The PDK used here is ASAP7 with modified .lib files: the timing, capacitance and power values were changed, while the .lef, .gds and wire RC files are unchanged. All results below are for the modified .lib, and differ from what the original PDK gives.

File: config.mk
export PLATFORM = asap7
export DESIGN_NAME = mem_arbiter
export DESIGN_NICKNAME = d
export VERILOG_FILES = /design/src/rtl/mem_arbiter.sv
export SDC_FILE = /design/constraint.sdc
export NUM_CORES = 1
export LEC_CHECK = 0
export BC_NLDM_LIB_FILES = /design/modified/asap7sc7p5t_AO_RVT_FF_nldm_211120.lib /design/modified/asap7sc7p5t_INVBUF_RVT_FF_nldm_220122.lib /design/modified/asap7sc7p5t_OA_RVT_FF_nldm_211120.lib /design/modified/asap7sc7p5t_SIMPLE_RVT_FF_nldm_211120.lib /design/modified/asap7sc7p5t_SEQ_RVT_FF_nldm_220123.lib
export BUFFER_PORTS_ARGS = -buffer_cell BUFx2_ASAP7_75t_R
export CAP_MARGIN = 20
export CORE_UTILIZATION = 48
export CORNER = BC
export CTS_CLUSTER_DIAMETER = 40
export DETAILED_ROUTE_END_ITERATION = 7
export PLACE_DENSITY = 0.83
export SETUP_SLACK_MARGIN = 50.0
export SYNTH_ARGS = -nofsm -noshare
export SYNTH_HDL_FRONTEND = slang
export SYNTH_SLANG_ARGS = --single-unit
File: constraint.sdc
# times in ps, capacitances in fF
create_clock -name clk -period 340 [get_ports clk]
set_clock_uncertainty 10 [all_clocks]
set_input_delay 34 -clock clk [delete_from_list [all_inputs] [get_ports clk]]
set_output_delay 34 -clock clk [all_outputs]
set_load 10 [all_outputs]
File: src/rtl/mem_arbiter.sv
// Two-port (fetch / load-store) arbiter for a word-wide byte memory.
// Sub-word stores are sequenced as read-modify-write through the MERGE state.
module mem_arbiter #(
  parameter bit PRIORITY = 1'b0
) (
  input  logic            clk,
  input  logic            rst,
  input  logic            i_req,
  input  logic [31:0]     i_addr,
  output logic            i_ack,
  output logic [0:3][7:0] i_rdata,
  input  logic            d_req,
  input  logic [31:0]     d_addr,
  input  logic            d_we,
  input  logic [3:0]      d_be,
  input  logic [0:3][7:0] d_wdata,
  output logic            d_ack,
  output logic [0:3][7:0] d_rdata,
  output logic [31:0]     mem_addr,
  output logic            mem_we,
  output logic [0:3][7:0] mem_wdata,
  input  logic [0:3][7:0] mem_rdata
);

  typedef enum logic [1:0] {IDLE, ACCESS, MERGE, RESP} state_t;

  state_t          state;
  logic            gnt_d;
  logic            last_d;
  logic            we_q;
  logic [3:0]      be_q;
  logic [0:3][7:0] wdata_q;
  logic [0:3][7:0] merged;
  logic            pick_d;

  // D wins when alone, when ties are fixed-priority, or when I was granted last.
  always_comb begin
    pick_d = d_req && (!i_req || PRIORITY || !last_d);
  end

  always_ff @(posedge clk) begin
    if (rst) begin
      state    <= IDLE;
      gnt_d    <= 1'b0;
      last_d   <= 1'b1;
      we_q     <= 1'b0;
      be_q     <= '0;
      wdata_q  <= '0;
      mem_addr <= '0;
      mem_we   <= 1'b0;
      i_ack    <= 1'b0;
      d_ack    <= 1'b0;
    end else begin
      case (state)
        IDLE: begin
          if (i_req || d_req) begin
            gnt_d  <= pick_d;
            last_d <= pick_d;
            if (pick_d) begin
              mem_addr <= d_addr;
              we_q     <= d_we;
              be_q     <= d_be;
              wdata_q  <= d_wdata;
              mem_we   <= d_we && (d_be == 4'hF);
            end else begin
              mem_addr <= i_addr;
              we_q     <= 1'b0;
              be_q     <= '0;
              wdata_q  <= '0;
              mem_we   <= 1'b0;
            end
            state <= ACCESS;
          end
        end
        ACCESS: begin
          if (we_q && (be_q != 4'h0) && (be_q != 4'hF)) begin
            mem_we <= 1'b1;
            state  <= MERGE;
          end else begin
            mem_we <= 1'b0;
            i_ack  <= !gnt_d;
            d_ack  <= gnt_d;
            state  <= RESP;
          end
        end
        MERGE: begin
          mem_we <= 1'b0;
          i_ack  <= !gnt_d;
          d_ack  <= gnt_d;
          state  <= RESP;
        end
        RESP: begin
          i_ack <= 1'b0;
          d_ack <= 1'b0;
          state <= IDLE;
        end
        default: state <= IDLE;
      endcase
    end
  end

  // Read data arrives one cycle after the address, so merge and response
  // data are taken combinationally from mem_rdata in MERGE/RESP.
  always_comb begin
    merged = '0;
    for (int unsigned k = 0; k < 4; k++) begin
      merged[k] = be_q[k] ? wdata_q[k] : mem_rdata[k];
    end
  end

  always_comb begin
    mem_wdata = '0;
    if (mem_we) begin
      mem_wdata = (state == MERGE) ? merged : wdata_q;
    end
  end

  always_comb begin
    i_rdata = i_ack ? mem_rdata : '0;
    d_rdata = (d_ack && !we_q) ? mem_rdata : '0;
  end

endmodule

File: asap7_excerpts/config.mk
# Excerpt of asap7/config.mk
# The design's config.mk overrides what is set with ?=.
export DONT_USE_CELLS          = *x1p*_ASAP7* *xp*_ASAP7*
export DONT_USE_CELLS          += SDF* ICG*
export PLACE_DENSITY ?= 0.60
export MIN_ROUTING_LAYER       ?= M2
export MIN_CLK_ROUTING_LAYER   ?= M4
export MAX_ROUTING_LAYER       ?= M7
File: asap7_excerpts/tech.lef
# Excerpt of asap7/lef/asap7_tech_1x_201209.lef
LAYER M2
  TYPE ROUTING ;
  DIRECTION HORIZONTAL ;
  WIDTH 0.018 ;
  PITCH 0.045 0.036 ;
END M2
LAYER M3
  TYPE ROUTING ;
  DIRECTION VERTICAL ;
  PITCH 0.036 ;
  WIDTH 0.018 ;
END M3
LAYER M4
  TYPE ROUTING ;
  DIRECTION HORIZONTAL ;
  PITCH 0.048 ;
  WIDTH 0.024 ;
END M4
LAYER M5
  TYPE ROUTING ;
  DIRECTION VERTICAL ;
  PITCH 0.048 ;
  WIDTH 0.024 ;
END M5
LAYER M6
  TYPE ROUTING ;
  DIRECTION HORIZONTAL ;
  PITCH 0.064 ;
  WIDTH 0.032 ;
END M6
LAYER M7
  TYPE ROUTING ;
  DIRECTION VERTICAL ;
  PITCH 0.064 ;
  WIDTH 0.032 ;
  TYPE ROUTING ;
  DIRECTION VERTICAL ;
END M7
# Excerpt of asap7/lef/asap7sc7p5t_28_R_1x_220121a.lef
SITE asap7sc7p5t
  CLASS CORE ;
  SIZE 0.054 BY 0.270 ;
END asap7sc7p5t
File: asap7_excerpts/setRC.tcl
# Excerpt of asap7/setRC.tcl
# Resistance in kohm and capacitance in fF, per um of wire. Final timing uses extracted values instead.
set_layer_rc -layer M2 -resistance 4.62311E-02 -capacitance 1.84542E-01
set_layer_rc -layer M3 -resistance 3.63251E-02 -capacitance 1.53955E-01
set_layer_rc -layer M4 -resistance 2.03083E-02 -capacitance 1.89434E-01
set_layer_rc -layer M5 -resistance 1.93005E-02 -capacitance 1.71593E-01
set_layer_rc -layer M6 -resistance 1.18619E-02 -capacitance 1.76146E-01
set_layer_rc -layer M7 -resistance 1.25311E-02 -capacitance 1.47030E-01
set_wire_rc -signal -resistance 3.23151E-02 -capacitance 1.73323E-01
set_wire_rc -clock -resistance 5.13971E-02 -capacitance 1.44549E-01
File: asap7_excerpts/modified/cells.lib
/* modified .lib: these are not the original PDK's values */
/* An excerpt, not the whole library; the values are the modified ones that the flow read. It holds,
   for a selection of cell families, the type with the most instances after synthesis of the first
   run. It also covers part of the worst setup path after synthesis of the first run. Some of that
   path's arcs have their delay table, with only the index points near the path's slews and loads.
   Where several tables fit an arc's edges, the slowest sets its delay; tables that set no delay on
   this path are left out. Further tables are examples, with their first few index points only.
   Units and nominal conditions, the same in each file, are given once. Other cells, attributes and
   tables are omitted. */
/* /design/modified/asap7sc7p5t_AO_RVT_FF_nldm_211120.lib (modified) */
library (asap7sc7p5t_AO_RVT_FF_nldm_211120) {
  delay_model : table_lookup;
  capacitive_load_unit (1,ff);
  leakage_power_unit : "1pW";
  time_unit : "1ps";
  voltage_unit : "1V";
  nom_voltage : 0.77;
  lu_table_template (delay_template_7x7_x1) {
    variable_1 : input_net_transition;
    variable_2 : total_output_net_capacitance;
  }
  cell (AO22x1_ASAP7_75t_R) {
    area : 0.13122;
    leakage_power () {
      value : 92.0033;
    }
    pin (Y) {
      direction : output;
      function : "(A1 * A2) + (B1 * B2)";
      max_capacitance : 46.08;
      timing () {
        related_pin : "A1";
        timing_sense : positive_unate;
        timing_type : combinational;
        cell_rise (delay_template_7x7_x1) {
          index_1 ("5, 10, 20");
          index_2 ("0.72, 1.44, 2.88");
          values ( \
            "20.0514, 23.2578, 28.7905", \
            "21.2938, 24.496, 30.0286", \
            "23.6413, 26.8586, 32.3992" \
          );
        }
      }
    }
    pin (A1) {
      direction : input;
      capacitance : 0.352853;
    }
    pin (A2) {
      direction : input;
      capacitance : 0.383429;
    }
    pin (B1) {
      direction : input;
      capacitance : 0.373563;
    }
    pin (B2) {
      direction : input;
      capacitance : 0.39621;
    }
  }
}
/* /design/modified/asap7sc7p5t_INVBUF_RVT_FF_nldm_220122.lib (modified) */
library (asap7sc7p5t_INVBUF_RVT_FF_nldm_211120) {
  lu_table_template (delay_template_7x7_x1) {
    variable_1 : input_net_transition;
    variable_2 : total_output_net_capacitance;
  }
  cell (BUFx2_ASAP7_75t_R) {
    area : 0.0729;
    leakage_power () {
      value : 117.421;
    }
    pin (Y) {
      direction : output;
      function : "A";
      max_capacitance : 92.16;
      timing () {
        related_pin : "A";
        timing_sense : positive_unate;
        timing_type : combinational;
        cell_fall (delay_template_7x7_x1) {
          index_1 ("5, 10, 20, 40, 80");
          index_2 ("2.88, 5.76, 11.52, 23.04");
          values ( \
            "17.6342, 21.9457, 29.7902, 44.9985", \
            "19.487, 23.7654, 31.6075, 46.8326", \
            "23.0287, 27.3102, 35.1046, 50.3214", \
            "28.5475, 32.975, 40.8718, 56.108", \
            "36.2367, 40.7861, 48.9015, 64.0973" \
          );
        }
      }
    }
    pin (A) {
      direction : input;
      capacitance : 0.496256;
    }
  }
  cell (INVx1_ASAP7_75t_R) {
    area : 0.04374;
    leakage_power () {
      value : 41.7487;
    }
    pin (Y) {
      direction : output;
      function : "!A";
      max_capacitance : 46.08;
      timing () {
        related_pin : "A";
        timing_sense : negative_unate;
        timing_type : combinational;
        cell_rise (delay_template_7x7_x1) {
          index_1 ("5, 10");
          index_2 ("0.72, 1.44, 2.88");
          values ( \
            "6.8984, 9.52142, 14.6577", \
            "8.86151, 11.755, 16.8682" \
          );
        }
      }
    }
    pin (A) {
      direction : input;
      capacitance : 0.724739;
    }
  }
}
/* /design/modified/asap7sc7p5t_OA_RVT_FF_nldm_211120.lib (modified) */
library (asap7sc7p5t_OA_RVT_FF_nldm_211120) {
  lu_table_template (delay_template_7x7_x1) {
    variable_1 : input_net_transition;
    variable_2 : total_output_net_capacitance;
  }
  power_lut_template (power_template_7x7_x1) {
    variable_1 : input_transition_time;
    variable_2 : total_output_net_capacitance;
  }
  cell (OA211x2_ASAP7_75t_R) {
    area : 0.11664;
    leakage_power () {
      value : 242.813;
    }
    pin (Y) {
      direction : output;
      function : "(A1 * B * C) + (A2 * B * C)";
      max_capacitance : 92.16;
      timing () {
        related_pin : "B";
        timing_sense : positive_unate;
        timing_type : combinational;
        when : "(A1 * !A2 * C)";
        cell_rise (delay_template_7x7_x1) {
          index_1 ("10, 20, 40");
          index_2 ("5.76, 11.52");
          values ( \
            "46.7098, 60.2882", \
            "50.1843, 63.7358", \
            "55.7722, 69.4743" \
          );
        }
      }
      internal_power () {
        related_pin : "C";
        when : "(!A1 * A2 * B)";
        rise_power (power_template_7x7_x1) {
          index_1 ("5, 10");
          index_2 ("1.44, 2.88");
          values ( \
            "0.232196, 0.238266", \
            "0.230043, 0.235908" \
          );
        }
      }
    }
    pin (A1) {
      direction : input;
      capacitance : 0.551989;
    }
    pin (A2) {
      direction : input;
      capacitance : 0.581827;
    }
    pin (B) {
      direction : input;
      capacitance : 0.445757;
    }
    pin (C) {
      direction : input;
      capacitance : 0.456206;
    }
  }
}
/* /design/modified/asap7sc7p5t_SIMPLE_RVT_FF_nldm_211120.lib (modified) */
library (asap7sc7p5t_SIMPLE_RVT_FF_nldm_250407) {
  lu_table_template (delay_template_7x7) {
    variable_1 : input_net_transition;
    variable_2 : total_output_net_capacitance;
  }
  power_lut_template (power_template_7x7) {
    variable_1 : input_transition_time;
    variable_2 : total_output_net_capacitance;
  }
  cell (AND2x2_ASAP7_75t_R) {
    area : 0.08748;
    cell_leakage_power : 216.593;
    leakage_power () {
      value : 216.593;
    }
    pin (Y) {
      direction : output;
      function : "(A * B)";
      max_capacitance : 92.16;
      timing () {
        related_pin : "A";
        timing_sense : positive_unate;
        timing_type : combinational;
        cell_rise (delay_template_7x7) {
          index_1 ("5, 10");
          index_2 ("1.44, 2.88, 5.76");
          values ( \
            "22.7227, 26.6135, 33.3252", \
            "24.2394, 28.1265, 34.8293" \
          );
        }
      }
      internal_power () {
        related_pin : "B";
        rise_power (power_template_7x7) {
          index_1 ("5, 10, 20");
          index_2 ("1.44, 2.88, 5.76");
          values ( \
            "0.571699, 0.59079, 0.609166", \
            "0.563055, 0.579742, 0.599977", \
            "0.552175, 0.562497, 0.584171" \
          );
        }
      }
    }
    pin (A) {
      direction : input;
      capacitance : 0.605114;
    }
    pin (B) {
      direction : input;
      capacitance : 0.617402;
    }
  }
  cell (NAND2x1_ASAP7_75t_R) {
    area : 0.08748;
    cell_leakage_power : 127.79;
    leakage_power () {
      value : 127.79;
    }
    pin (Y) {
      direction : output;
      function : "(!A) + (!B)";
      max_capacitance : 46.08;
      timing () {
        related_pin : "B";
        timing_sense : negative_unate;
        timing_type : combinational;
        cell_rise (delay_template_7x7) {
          index_1 ("20, 40");
          index_2 ("0.72, 1.44");
          values ( \
            "16.2748, 20.8008", \
            "21.5941, 27.5238" \
          );
        }
      }
    }
    pin (A) {
      direction : input;
      capacitance : 1.20846;
    }
    pin (B) {
      direction : input;
      capacitance : 1.21022;
    }
  }
  cell (NOR2x1_ASAP7_75t_R) {
    area : 0.08748;
    cell_leakage_power : 91.2871;
    leakage_power () {
      value : 91.2871;
    }
    pin (Y) {
      direction : output;
      function : "(!A * !B)";
      max_capacitance : 46.08;
      timing () {
        related_pin : "A";
        timing_sense : negative_unate;
        timing_type : combinational;
        cell_rise (delay_template_7x7) {
          index_1 ("5, 10");
          index_2 ("0.72, 1.44, 2.88");
          values ( \
            "8.10003, 10.3552, 14.766", \
            "9.55497, 11.8821, 16.315" \
          );
        }
      }
    }
    pin (A) {
      direction : input;
      capacitance : 0.99139;
    }
    pin (B) {
      direction : input;
      capacitance : 1.00481;
    }
  }
  cell (OR3x1_ASAP7_75t_R) {
    area : 0.08748;
    cell_leakage_power : 117.219;
    leakage_power () {
      value : 117.219;
    }
    pin (Y) {
      direction : output;
      function : "(A) + (B) + (C)";
      max_capacitance : 46.08;
      timing () {
        related_pin : "C";
        timing_sense : positive_unate;
        timing_type : combinational;
        cell_fall (delay_template_7x7) {
          index_1 ("20, 40");
          index_2 ("0.72, 1.44");
          values ( \
            "20.7717, 23.1472", \
            "23.1443, 25.5982" \
          );
        }
      }
    }
    pin (A) {
      direction : input;
      capacitance : 0.679843;
    }
    pin (B) {
      direction : input;
      capacitance : 0.637714;
    }
    pin (C) {
      direction : input;
      capacitance : 0.672119;
    }
  }
  cell (XNOR2x2_ASAP7_75t_R) {
    area : 0.16038;
    cell_leakage_power : 274.77;
    leakage_power () {
      value : 274.77;
    }
    pin (Y) {
      direction : output;
      function : "(A * B) + (!A * !B)";
      max_capacitance : 92.16;
      timing () {
        related_pin : "A";
        timing_sense : non_unate;
        timing_type : combinational;
        cell_rise (delay_template_7x7) {
          index_1 ("5, 10, 20");
          index_2 ("1.44, 2.88");
          values ( \
            "29.0294, 32.2038", \
            "30.647, 33.8289", \
            "33.4781, 36.6559" \
          );
        }
      }
    }
    pin (A) {
      direction : input;
      capacitance : 0.865792;
    }
    pin (B) {
      direction : input;
      capacitance : 0.811472;
    }
  }
}
/* /design/modified/asap7sc7p5t_SEQ_RVT_FF_nldm_220123.lib (modified) */
library (asap7sc7p5t_SEQ_RVT_FF_nldm_220123) {
  lu_table_template (delay_template_7x7) {
    variable_1 : input_net_transition;
    variable_2 : total_output_net_capacitance;
  }
  power_lut_template (passive_power_template_7x1) {
    variable_1 : input_transition_time;
  }
  cell (DFFHQNx1_ASAP7_75t_R) {
    area : 0.2916;
    leakage_power () {
      value : 284.819;
    }
    pin (QN) {
      direction : output;
      function : "IQN";
      max_capacitance : 46.08;
      timing () {
        related_pin : "CLK";
        timing_sense : non_unate;
        timing_type : rising_edge;
        cell_fall (delay_template_7x7) {
          index_1 ("5, 10");
          index_2 ("2.88, 5.76");
          values ( \
            "60.27, 73.117", \
            "62.4877, 75.3333" \
          );
        }
      }
    }
    pin (CLK) {
      direction : input;
      capacitance : 0.428048;
      internal_power () {
        when : "(!D * !QN)";
        fall_power (passive_power_template_7x1) {
          index_1 ("5, 10, 20");
          values ( \
            "1.08761, 1.07883, 1.07101" \
          );
        }
      }
    }
    pin (D) {
      direction : input;
      capacitance : 0.509507;
    }
    ff (IQN,IQNN) {
      clocked_on : "CLK";
      next_state : "!D";
    }
  }
}
(results with the modified .lib)
=== Use of the excerpt's cells after synthesis of the first run ===
{| class="wikitable"
|+ Cells by type
! cell !! count !! total area (um2)
|-
| OA211x2 || 103 || 12.014
|-
| DFFHQNx1 || 76 || 22.162
|-
| INVx1 || 76 || 3.324
|-
| AND2x2 || 68 || 5.949
|-
| NAND2x1 || 66 || 5.774
|-
| BUFx2 || 54 || 3.937
|-
| AO22x1 || 35 || 4.593
|-
| NOR2x1 || 6 || 0.525
|-
| OR3x1 || 5 || 0.437
|-
| XNOR2x2 || 1 || 0.160
|-
| types not in the excerpt (17) || 92 || 9.244
|-
| total || 582 || 68.118
|}

=== Cell delays on the worst setup path before layout of the first run ===
No wires, ideal clock.

* Kind: register to output
* Launch clock arrival: 0.0 ps

{| class="wikitable"
|+ Arc by arc
! cell !! timing arc !! edge in and out !! input transition (ps) !! fanout !! load capacitance (fF) !! arc delay (ps)
|-
| DFFHQNx1 || CLK -> QN || rise -> fall || 0.0 || 5 || 3.74 || 61.9
|-
| BUFx2 || A -> Y || fall -> fall || 41.7 || 10 || 7.87 || 36.2
|-
| OR3x1 || C -> Y || fall -> fall || 26.2 || 1 || 0.50 || 20.8
|-
| BUFx2 || A -> Y || fall -> fall || 7.1 || 7 || 7.76 || 25.4
|-
| BUFx2 || A -> Y || fall -> fall || 25.0 || 10 || 7.08 || 30.5
|-
| NAND2x1 || B -> Y || fall -> rise || 23.5 || 1 || 0.45 || 15.4
|-
| OA211x2 || B -> Y || rise -> rise || 21.2 || 1 || 10.00 || 60.5
|}

* Arrival: 250.7 ps
* Data required time: 296.0 ps
* Slack: 45.3 ps

(results with the modified .lib)
==> results.yml, run 1 <==
run_status:
  outcome: "completed"
worst_setup_path:
  critPathMaxStageDelay_ps: 64
  worstPathMaxFanout: 8
  cp-end-kind: "primary output"
  start_kind: "flip-flop"
  crit_arrival_ps: 266
  critPathRequiredTime_ps: 296
  critPathKind: "reg2out"
  slowest_stage: "DFFHQNx1"
  crit_chain: "INVx2 > OR3x2 > NAND2x1 > OA211x2 > BUFx6f"
logic_synthesis:
  ys_seq_area_share_pct: 32.5
  synthFlopType: "DFFHQNx1"
  ys_ff_latch: 76
  async_flop_share_pct: 0
  yosysUniqueCellTypes: 27
  yosysMostFrequentCell: "OA211x2"
  synth_area_sq_um: 68.1
  ys_top_cells_by_area: "DFFHQNx1 (33%), OA211x2 (18%), AND2x2 (8.7%)"
  synth_top_area_share_pct: 32.5
  yosysTopAreaCell: "DFFHQNx1"
  syn_nets: 719
  syn-mean-instance-area_sq_um: 0.117
  yosysWarnings: 1
  synth_commonest_cells: "OA211x2 (103), DFFHQNx1 (76), INVx1 (76)"
  synthCells: 582
global_route:
  overflow: 0
  grt.total_usage_pct: 11.5
  grt_max_degree: 57
  first_global_vias: 6120
  grt_pass1_wl_microns: 2910
clock_tree:
  cts_htree_levels: 3
  cts_root_buf: "BUFx4"
  cts_tree: "done"
  clock_sink_count: 76
  clkLatencyLatePin_ps: 52
  clockBufferDepth: 2
  path_clk_slew_ps: 18
  numCtsBuffers: 9
placement:
  numPortBuffers: 267
  dp_hpwl_microns: 1400
  gp_congestion: 0.575
timing:
  final.min_clock_period_ps: 310
  relSlewSlack_pct: 64.7
  finalHoldViolCount: 0
  worstMarginPinSlew_ps: 113
  slew_viol_final: 0
  grt_setup_unrepaired: "true"
  layout_worst_path_cycle_share_pct: 91.2
  setup_viol: 0
  setup_tns_ps: 0
  max_freq_mhz: 3230
min_path:
  hp-class: "in2reg"
pwr:
  total_power_w: 0.00156
  power_density_nw_per_um2: 16700
  peakVddDrop_mv: 5.57
  p_leak_nw: 110
drt:
  antenna_left: 0
  drc_errors: 0
  dr.pass1.iters: 4
  drt-wirelength-per-cell_microns: 2.06
  vias_per_cell: 6.97
  drt_first_iter_violations: 172
  vias: 6491
  routed_wirelength_microns: 1920
floorplanning:
  fp.coreArea_sq_um: 138
  pin_count: 268
  die_h_microns: 13.9
  die-width_microns: 13.9
  initial_core_util_pct: 49.4
  fp-row-count: 43
  die_area_sq_um: 194
layout:
  drive_gt1_share_pct: 60.8
  layout.nets: 978
  fin_util_pct: 67.7
  area_growth_pct: 37.0
  diodes: 0
job:
  cap_violations: 0
## per-stage QoR
stage / hold slack (ps) / instance area (sq um) / setup WS (ps) / instances
5_1_grt: 0.369 / 93.3 / 21.8 / 931
3_5_place_dp: 36.5 / 87.1 / 33.1 / 892
2_1_floorplan: 17.2 / 68.1 / 50.0 / 582
3_3_place_gp: 36.2 / 87.1 / 41.5 / 892
4_1_cts: 2.25 / 92.4 / 33.5 / 924
6_report: 3.03 / 93.3 / 30.0 / 931
## area by class of cell
class                   count  area [sq um]
well taps                  86          2.51
multi-input cells         375          38.5
repair buffers            303          25.2
inverters                  76          3.37
flip-flops and latches     76          22.2
clock inverters             4         0.262
clock buffers              11          1.27
fillers                   692          44.6
## sequential cells by signal, summed over array words and instances, names as in the netlist
name,cells
be_q,4
d_ack,1
gnt_d,1
i_ack,1
last_d,1
mem_addr,32
mem_we,1
state,2
wdata_q,32
we_q,1
## what timing repair did
| action | CTS | global route |
|---|---|---|
| pin swaps | 48 | 30 |
| setup buffers | 10 | 4 |
| setup endpoints to repair | 101 | 120 |
| hold endpoints to repair | 2 | 1 |
| gates resized for setup | 98 | 8 |
| gates cloned | 4 | 2 |
| hold buffers | 3 | 1 |
## report_power, final
| group | internal (W) | leakage [nW] | switching [W] |
|---|---|---|---|
| sequential | 0.000584 | 23.5 | 0.0000278 |
| combinational | 0.000319 | 85.4 | 0.000356 |
| clock | 0.000171 | 1.54 | 0.000103 |
## final timing paths
| kind | start | endpoint | slack [ps] | cells after the start |
|---|---|---|---|---|
| setup reg to reg | state[0] | mem_addr[12] | 64 | 6 |
| hold / removal | d_wdata[13] | wdata_q[13] | 3 | 3 |
| setup / recovery | state[0] | mem_wdata[9] | 30 | 5 |
| hold reg to reg | wdata_q[30] | wdata_q[30] | 77 | 3 |
## worst max-delay path: cells and delay by family (launching register included)
kind / cells / cell delay (ps)
and+or+nand+nor: 2 / 64
DFF: 1 / 64
buffers and inverters: 2 / 44
AOI/OAI and AO/OA: 1 / 36
## cell families after synthesis
family                    share of synthesized area, %
AOI/OAI and AO/OA                                 31.1
xor gates and xnor gates                         0.235
buffers and inverters                             11.8
DFF                                               32.5
and+or+nand+nor                                   24.3
## metal layers
layer | vias up | global-route usage, % | routed length, microns
M7 | - | 0 | 0
M6 | 0 | 0 | 0
M5 | 0 | 4.94 | 128
M4 | 142 | 5.68 | 269
M3 | 546 | 21.8 | 844
M2 | 3289 | 24.2 | 674
M1 | 2514 | - | -
## cell usage in the layout, fill, tap and decap left out, types with 10 or more instances in the layout
cell / n
BUFx6f: 30
OA211x2: 104
AO22x1: 35
BUFx4: 10
BUFx3: 24
BUFx2: 239
AO21x1: 34
NAND2x1: 65
AND3x1: 36
DFFHQNx1: 74
INVx1: 73
AND2x2: 68
No activity file was read; power rests on OpenSTA's default activity.
==> run 2, diff against run 1 <==
--- a/config.mk
+++ b/config.mk
@@ -12,6 +12,7 @@
 export CORNER = BC
 export CTS_CLUSTER_DIAMETER = 40
 export DETAILED_ROUTE_END_ITERATION = 7
+export MAX_ROUTING_LAYER = M5
 export PLACE_DENSITY = 0.83
 export SETUP_SLACK_MARGIN = 50.0
 export SYNTH_ARGS = -nofsm -noshare
(results with the modified .lib)
==> results.yml, run 2 (same netlist as run 1, synthesis figures left out) <==
clock_tree:
  clkLatencyLatePin_ps: 52
  clock_sink_count: 76
  cts_htree_levels: 3
  clockBufferDepth: 2
  numCtsBuffers: 9
  cts_root_buf: "BUFx4"
  path_clk_slew_ps: 20
  cts_tree: "done"
worst_setup_path:
  critPathKind: "reg2out"
  start_kind: "flip-flop"
  critPathRequiredTime_ps: 296
  cp-end-kind: "primary output"
  worstPathMaxFanout: 8
  crit_arrival_ps: 262
drt:
  vias: 6426
  vias_per_cell: 6.89
  drt-wirelength-per-cell_microns: 2.09
  m2_length_microns: 688
  routed_wirelength_microns: 1950
  dr.pass1.iters: 4
  m4_length_microns: 249
  antenna_left: 0
  m3WireLength_microns: 885
  drt_first_iter_violations: 143
  drc_errors: 0
global_route:
  overflow: 0
  grt.total_usage_pct: 15.1
  first_global_vias: 6006
  grt_max_degree: 71
  grt_pass1_wl_microns: 2930
floorplanning:
  fp-row-count: 43
  initial_core_util_pct: 49.4
  fp.coreArea_sq_um: 138
  pin_count: 268
  die-width_microns: 13.9
  die_h_microns: 13.9
  die_area_sq_um: 194
timing:
  final.min_clock_period_ps: 306
  slew_viol_final: 0
  finalHoldViolCount: 0
  max_freq_mhz: 3270
  relSlewSlack_pct: 56.2
  layout_worst_path_cycle_share_pct: 90.1
  setup_viol: 0
  worstMarginPinSlew_ps: 140
  setup_tns_ps: 0
  grt_setup_unrepaired: "true"
  hold_ws_ps: 1.82
layout:
  drive_gt1_share_pct: 61.5
  fillers: 711
  mostFrequentLayoutCell: "BUFx2"
  area_growth_pct: 37.6
  diodes: 0
  layout.nets: 979
  top_regs: "mem_addr (32), wdata_q (32), be_q (4)"
  most-common-layout-cells: "BUFx2 (241), OA211x2 (104), DFFHQNx1 (74)"
placement:
  gp_congestion: 0.641
  dp_hpwl_microns: 1400
  numPortBuffers: 267
pwr:
  combPwrFrac_pct: 44.4
  p_leak_nw: 112
  peakVddDrop_mv: 5.39
  switching_share_pct: 32.1
  clockPowerShare_pct: 15.6
  total_power_w: 0.00153
  p_sw_w: 0.000493
  power_density_nw_per_um2: 16400
  pwr-share-seq_pct: 40.0
  power_report.internal_total_w: 0.00104
job:
  cap_violations: 0
run_status:
  outcome: "completed"
min_path:
  hp-class: "in2reg"
==> run 2: changes by cell type in the layout (fill, tap and decap cells not counted), sizes merged <==
cell  change
INV       +2
OR3       -2
BUF       +2
==> run 2: cell type report <==
cell class / count / area [sq um] / area share [%]
clock buffer: 10 / 0.991 / 1.06
clock inverter: 6 / 0.394 / 0.420
inverter: 76 / 3.40 / 3.63
multi-input combinational: 373 / 38.5 / 41.1
sequential: 76 / 22.2 / 23.7
tap: 86 / 2.51 / 2.68
timing repair buffer: 306 / 25.7 / 27.4
==> run 2: worst paths after layout <==
| path | startpoint | end | slack [ps] | depth (start not counted) |
|---|---|---|---|---|
| worst max register to register | state[1] | mem_addr[16] | 55 | 6 |
| worst min register to register | wdata_q[15] | wdata_q[15] | 75 | 3 |
| worst max-delay path | be_q[0] | mem_wdata[30] | 34 | 5 |
| worst min-delay path | d_wdata[13] | wdata_q[13] | 2 | 3 |
==> run 2: repair_timing <==
action                                  4_1_cts  5_1_grt
pin swaps                                    31       13
endpoints found under the hold margin         2        3
hold buffers                                  2        3
setup buffers                                11        7
resized for setup                            98       15
gates cloned                                  3        2
endpoints found under the setup margin      125      110
==> run 2: critical path, cell delays in order (launching register included) <==
cell and delay [ps]:
DFFHQNx1 67, INVx2 18, OR3x2 38, NAND2x1 25
OA211x2 37, BUFx6f 20
==> run 2: per-stage QoR <==
step	std cells	cell area (sq um)	setup WS, ps	util, %
floorplan	582	68.1	50.0	-
global placement	889	86.9	41.9	63.0
detailed placement	889	86.9	35.1	63.0
CTS	921	92.2	35.3	66.8
global route	933	93.7	25.6	67.9
finish	933	93.7	33.8	67.9
==> run 2: routing by layer <==
metal	GRT usage [%]	part of all wire, %	vias to the layer above
M7	-	0	-
M6	-	0	0
M5	4.97	6.5	0
M4	4.82	13	145
M3	22.8	45	552
M2	24.2	35	3216
M1	-	-	2513
==> run 2: power by group through the flow <==
stage / clock, W / sequential [W] / combinational (W)
after floorplan: 0 / 0.000627 / 0.000474
after global placement: 0 / 0.000631 / 0.000615
after detailed placement: 0 / 0.000632 / 0.000620
after CTS: 0.000240 / 0.000614 / 0.000659
after global routing: 0.000252 / 0.000615 / 0.000699
final: 0.000240 / 0.000613 / 0.000681
==> run 3, diff against run 2 <==
--- a/config.mk
+++ b/config.mk
@@ -13,7 +13,7 @@
 export CTS_CLUSTER_DIAMETER = 40
 export DETAILED_ROUTE_END_ITERATION = 7
 export MAX_ROUTING_LAYER = M5
-export PLACE_DENSITY = 0.83
+export PLACE_DENSITY_LB_ADDON = 0.1
 export SETUP_SLACK_MARGIN = 50.0
 export SYNTH_ARGS = -nofsm -noshare
 export SYNTH_HDL_FRONTEND = slang
(results with the modified .lib)
==> results.yml, run 3 (same netlist as run 1, synthesis figures left out) <==
global_route:
  gr-max-usage-layer: "M2"
  first_global_vias: 5958
  grt_pass1_wl_microns: 2810
  use_m2_pct: 24.1
  grt.total_usage_pct: 14.4
  global_route.usage.m3_pct: 20.8
  grt.m4_usage_pct: 4.00
  overflow: 0
  grt_max_degree: 73
run_status:
  outcome: "completed"
timing:
  slew_viol_final: 0
  layout_worst_path_cycle_share_pct: 89.1
  setup_tns_ps: 0
  relSlewSlack_pct: 64.2
  final.min_clock_period_ps: 303
  setup_viol: 0
  grt_setup_unrepaired: "true"
  max_freq_mhz: 3300
  worstMarginPinSlew_ps: 115
  finalHoldViolCount: 0
worst_setup_path:
  rr_startpoint: "state[1]"
  crit_family: "flip-flops"
  cp-end-kind: "primary output"
  crit_chain: "INVx2 > OR3x2 > NAND2x1 > OA211x2 > BUFx3"
  worstReg2RegEnd: "mem_addr[25]"
  ff2ff_path_depth: 6
  worstPathBufferInverterCount: 2
  worstPathMaxFanout: 8
  critPathMaxStageDelay_ps: 62
  reg2reg_slack_ps: 58
  critPathRequiredTime_ps: 296
  critPathKind: "reg2out"
  crit_arrival_ps: 259
  slowest_stage: "DFFHQNx1"
  start_kind: "flip-flop"
drt:
  drc_errors: 0
  dr.pass1.iters: 4
  vias: 6222
  drt-wirelength-per-cell_microns: 2.02
  vias_per_cell: 6.68
  drt_first_iter_violations: 141
  routed_wirelength_microns: 1880
  antenna_left: 0
floorplanning:
  die_h_microns: 13.9
  die-width_microns: 13.9
  initial_core_util_pct: 49.4
  die_area_sq_um: 194
  pin_count: 268
  fp.coreArea_sq_um: 138
  fp-row-count: 43
placement:
  dp_hpwl_microns: 1370
  dp_cells: 895
  numPortBuffers: 267
  gp_congestion: 0.633
pwr:
  power_density_nw_per_um2: 16600
  switching_share_pct: 31.3
  pwr-share-seq_pct: 39.9
  combPwrFrac_pct: 43.4
  clockPowerShare_pct: 16.8
  p_leak_nw: 110
  power_report.internal_total_w: 0.00106
  peakVddDrop_mv: 5.90
  p_sw_w: 0.000483
clock_tree:
  clock_sink_count: 76
  cts_tree: "done"
  numCtsBuffers: 9
  clockBufferDepth: 2
  clkLatencyLatePin_ps: 51
  cts_htree_levels: 3
  path_clk_slew_ps: 17
  cts_root_buf: "BUFx4"
job:
  cap_violations: 0
min_path:
  worstHoldStart: "rst"
  min_path_cells: 3
  hp-class: "in2reg"
  hold_end: "last_d"
layout:
  diodes: 0
  area_growth_pct: 36.6
  fin_util_pct: 67.5
  top_regs: "mem_addr (32), wdata_q (32), be_q (4)"
  layout.nets: 977
  mostFrequentLayoutCell: "BUFx2"
  most-common-layout-cells: "BUFx2 (239), OA211x2 (104), DFFHQNx1 (74)"
  drive_gt1_share_pct: 60.9
  instances_no_fill: 931
-- run 3: per-stage QoR --
stage	setup slack (ps)	total power [W]	instance area (sq um)	hold slack, ps
after floorplan	50.0	0.00110	68.1	17.2
after CTS	36.0	0.00153	92.2	0.557
after global placement	46.2	0.00125	87.3	36.7
final	37.0	0.00154	93.0	2.89
after detailed placement	43.7	0.00126	87.3	36.9
after global routing	25.9	0.00157	93.0	0.392
-- run 3: layout make-up --
type / instances / area, sq um
clock buffers: 12 / 1.24
clock inverters: 4 / 0.233
fillers: 771 / 44.9
inverters: 76 / 3.37
multi-input cells: 375 / 38.6
flip-flops and latches: 76 / 22.2
well taps: 86 / 2.51
repair buffers: 302 / 24.9
-- run 3: timing repair --
action                                  in CTS  in global routing
pin swaps                                   32                 37
resized for setup                           87                 17
cloned                                       4                  3
hold buffers                                 2                  0
endpoints found under the setup margin      55                101
setup buffers                               11                  0
hold endpoints to repair                     2                  0
-- run 3: worst max-delay path by stage --
stage | start | end | slack (ps) | cells past startpoint
detailed placement | state[1] | wdata_q[12] | 44 | 4
global route | state[0] | mem_wdata[7] | 26 | 5
finish | state[0] | mem_wdata[29] | 37 | 5
global placement | state[1] | wdata_q[12] | 46 | 4
CTS | state[0] | mem_wdata[12] | 36 | 5
floorplan | state[1] | mem_wdata[23] | 50 | 6
-- run 3: worst reg2reg max path, stage by stage, from the launching register on --
cell and delay, ps:
DFFHQNx2 76, BUFx3 25, AND2x4 29, OAI21x1 27, BUFx12 35, NAND2x1 32
OA211x2 36
-- run 3: power groups by stage --
stage          Combinational (W)  Clock (W)  Sequential [W]
4_1_cts                 0.000657   0.000260        0.000614
5_1_grt                 0.000688   0.000271        0.000616
6_report                0.000668   0.000259        0.000614
3_3_place_gp            0.000618          0        0.000633
2_1_floorplan           0.000474          0        0.000627
3_5_place_dp            0.000623          0        0.000633
-- run 3: layer usage --
metal	part of all wire, %	wire, microns
M2	38	713
M7	0	0
M6	0	0
M5	7.5	140
M3	44	821
M4	11	202
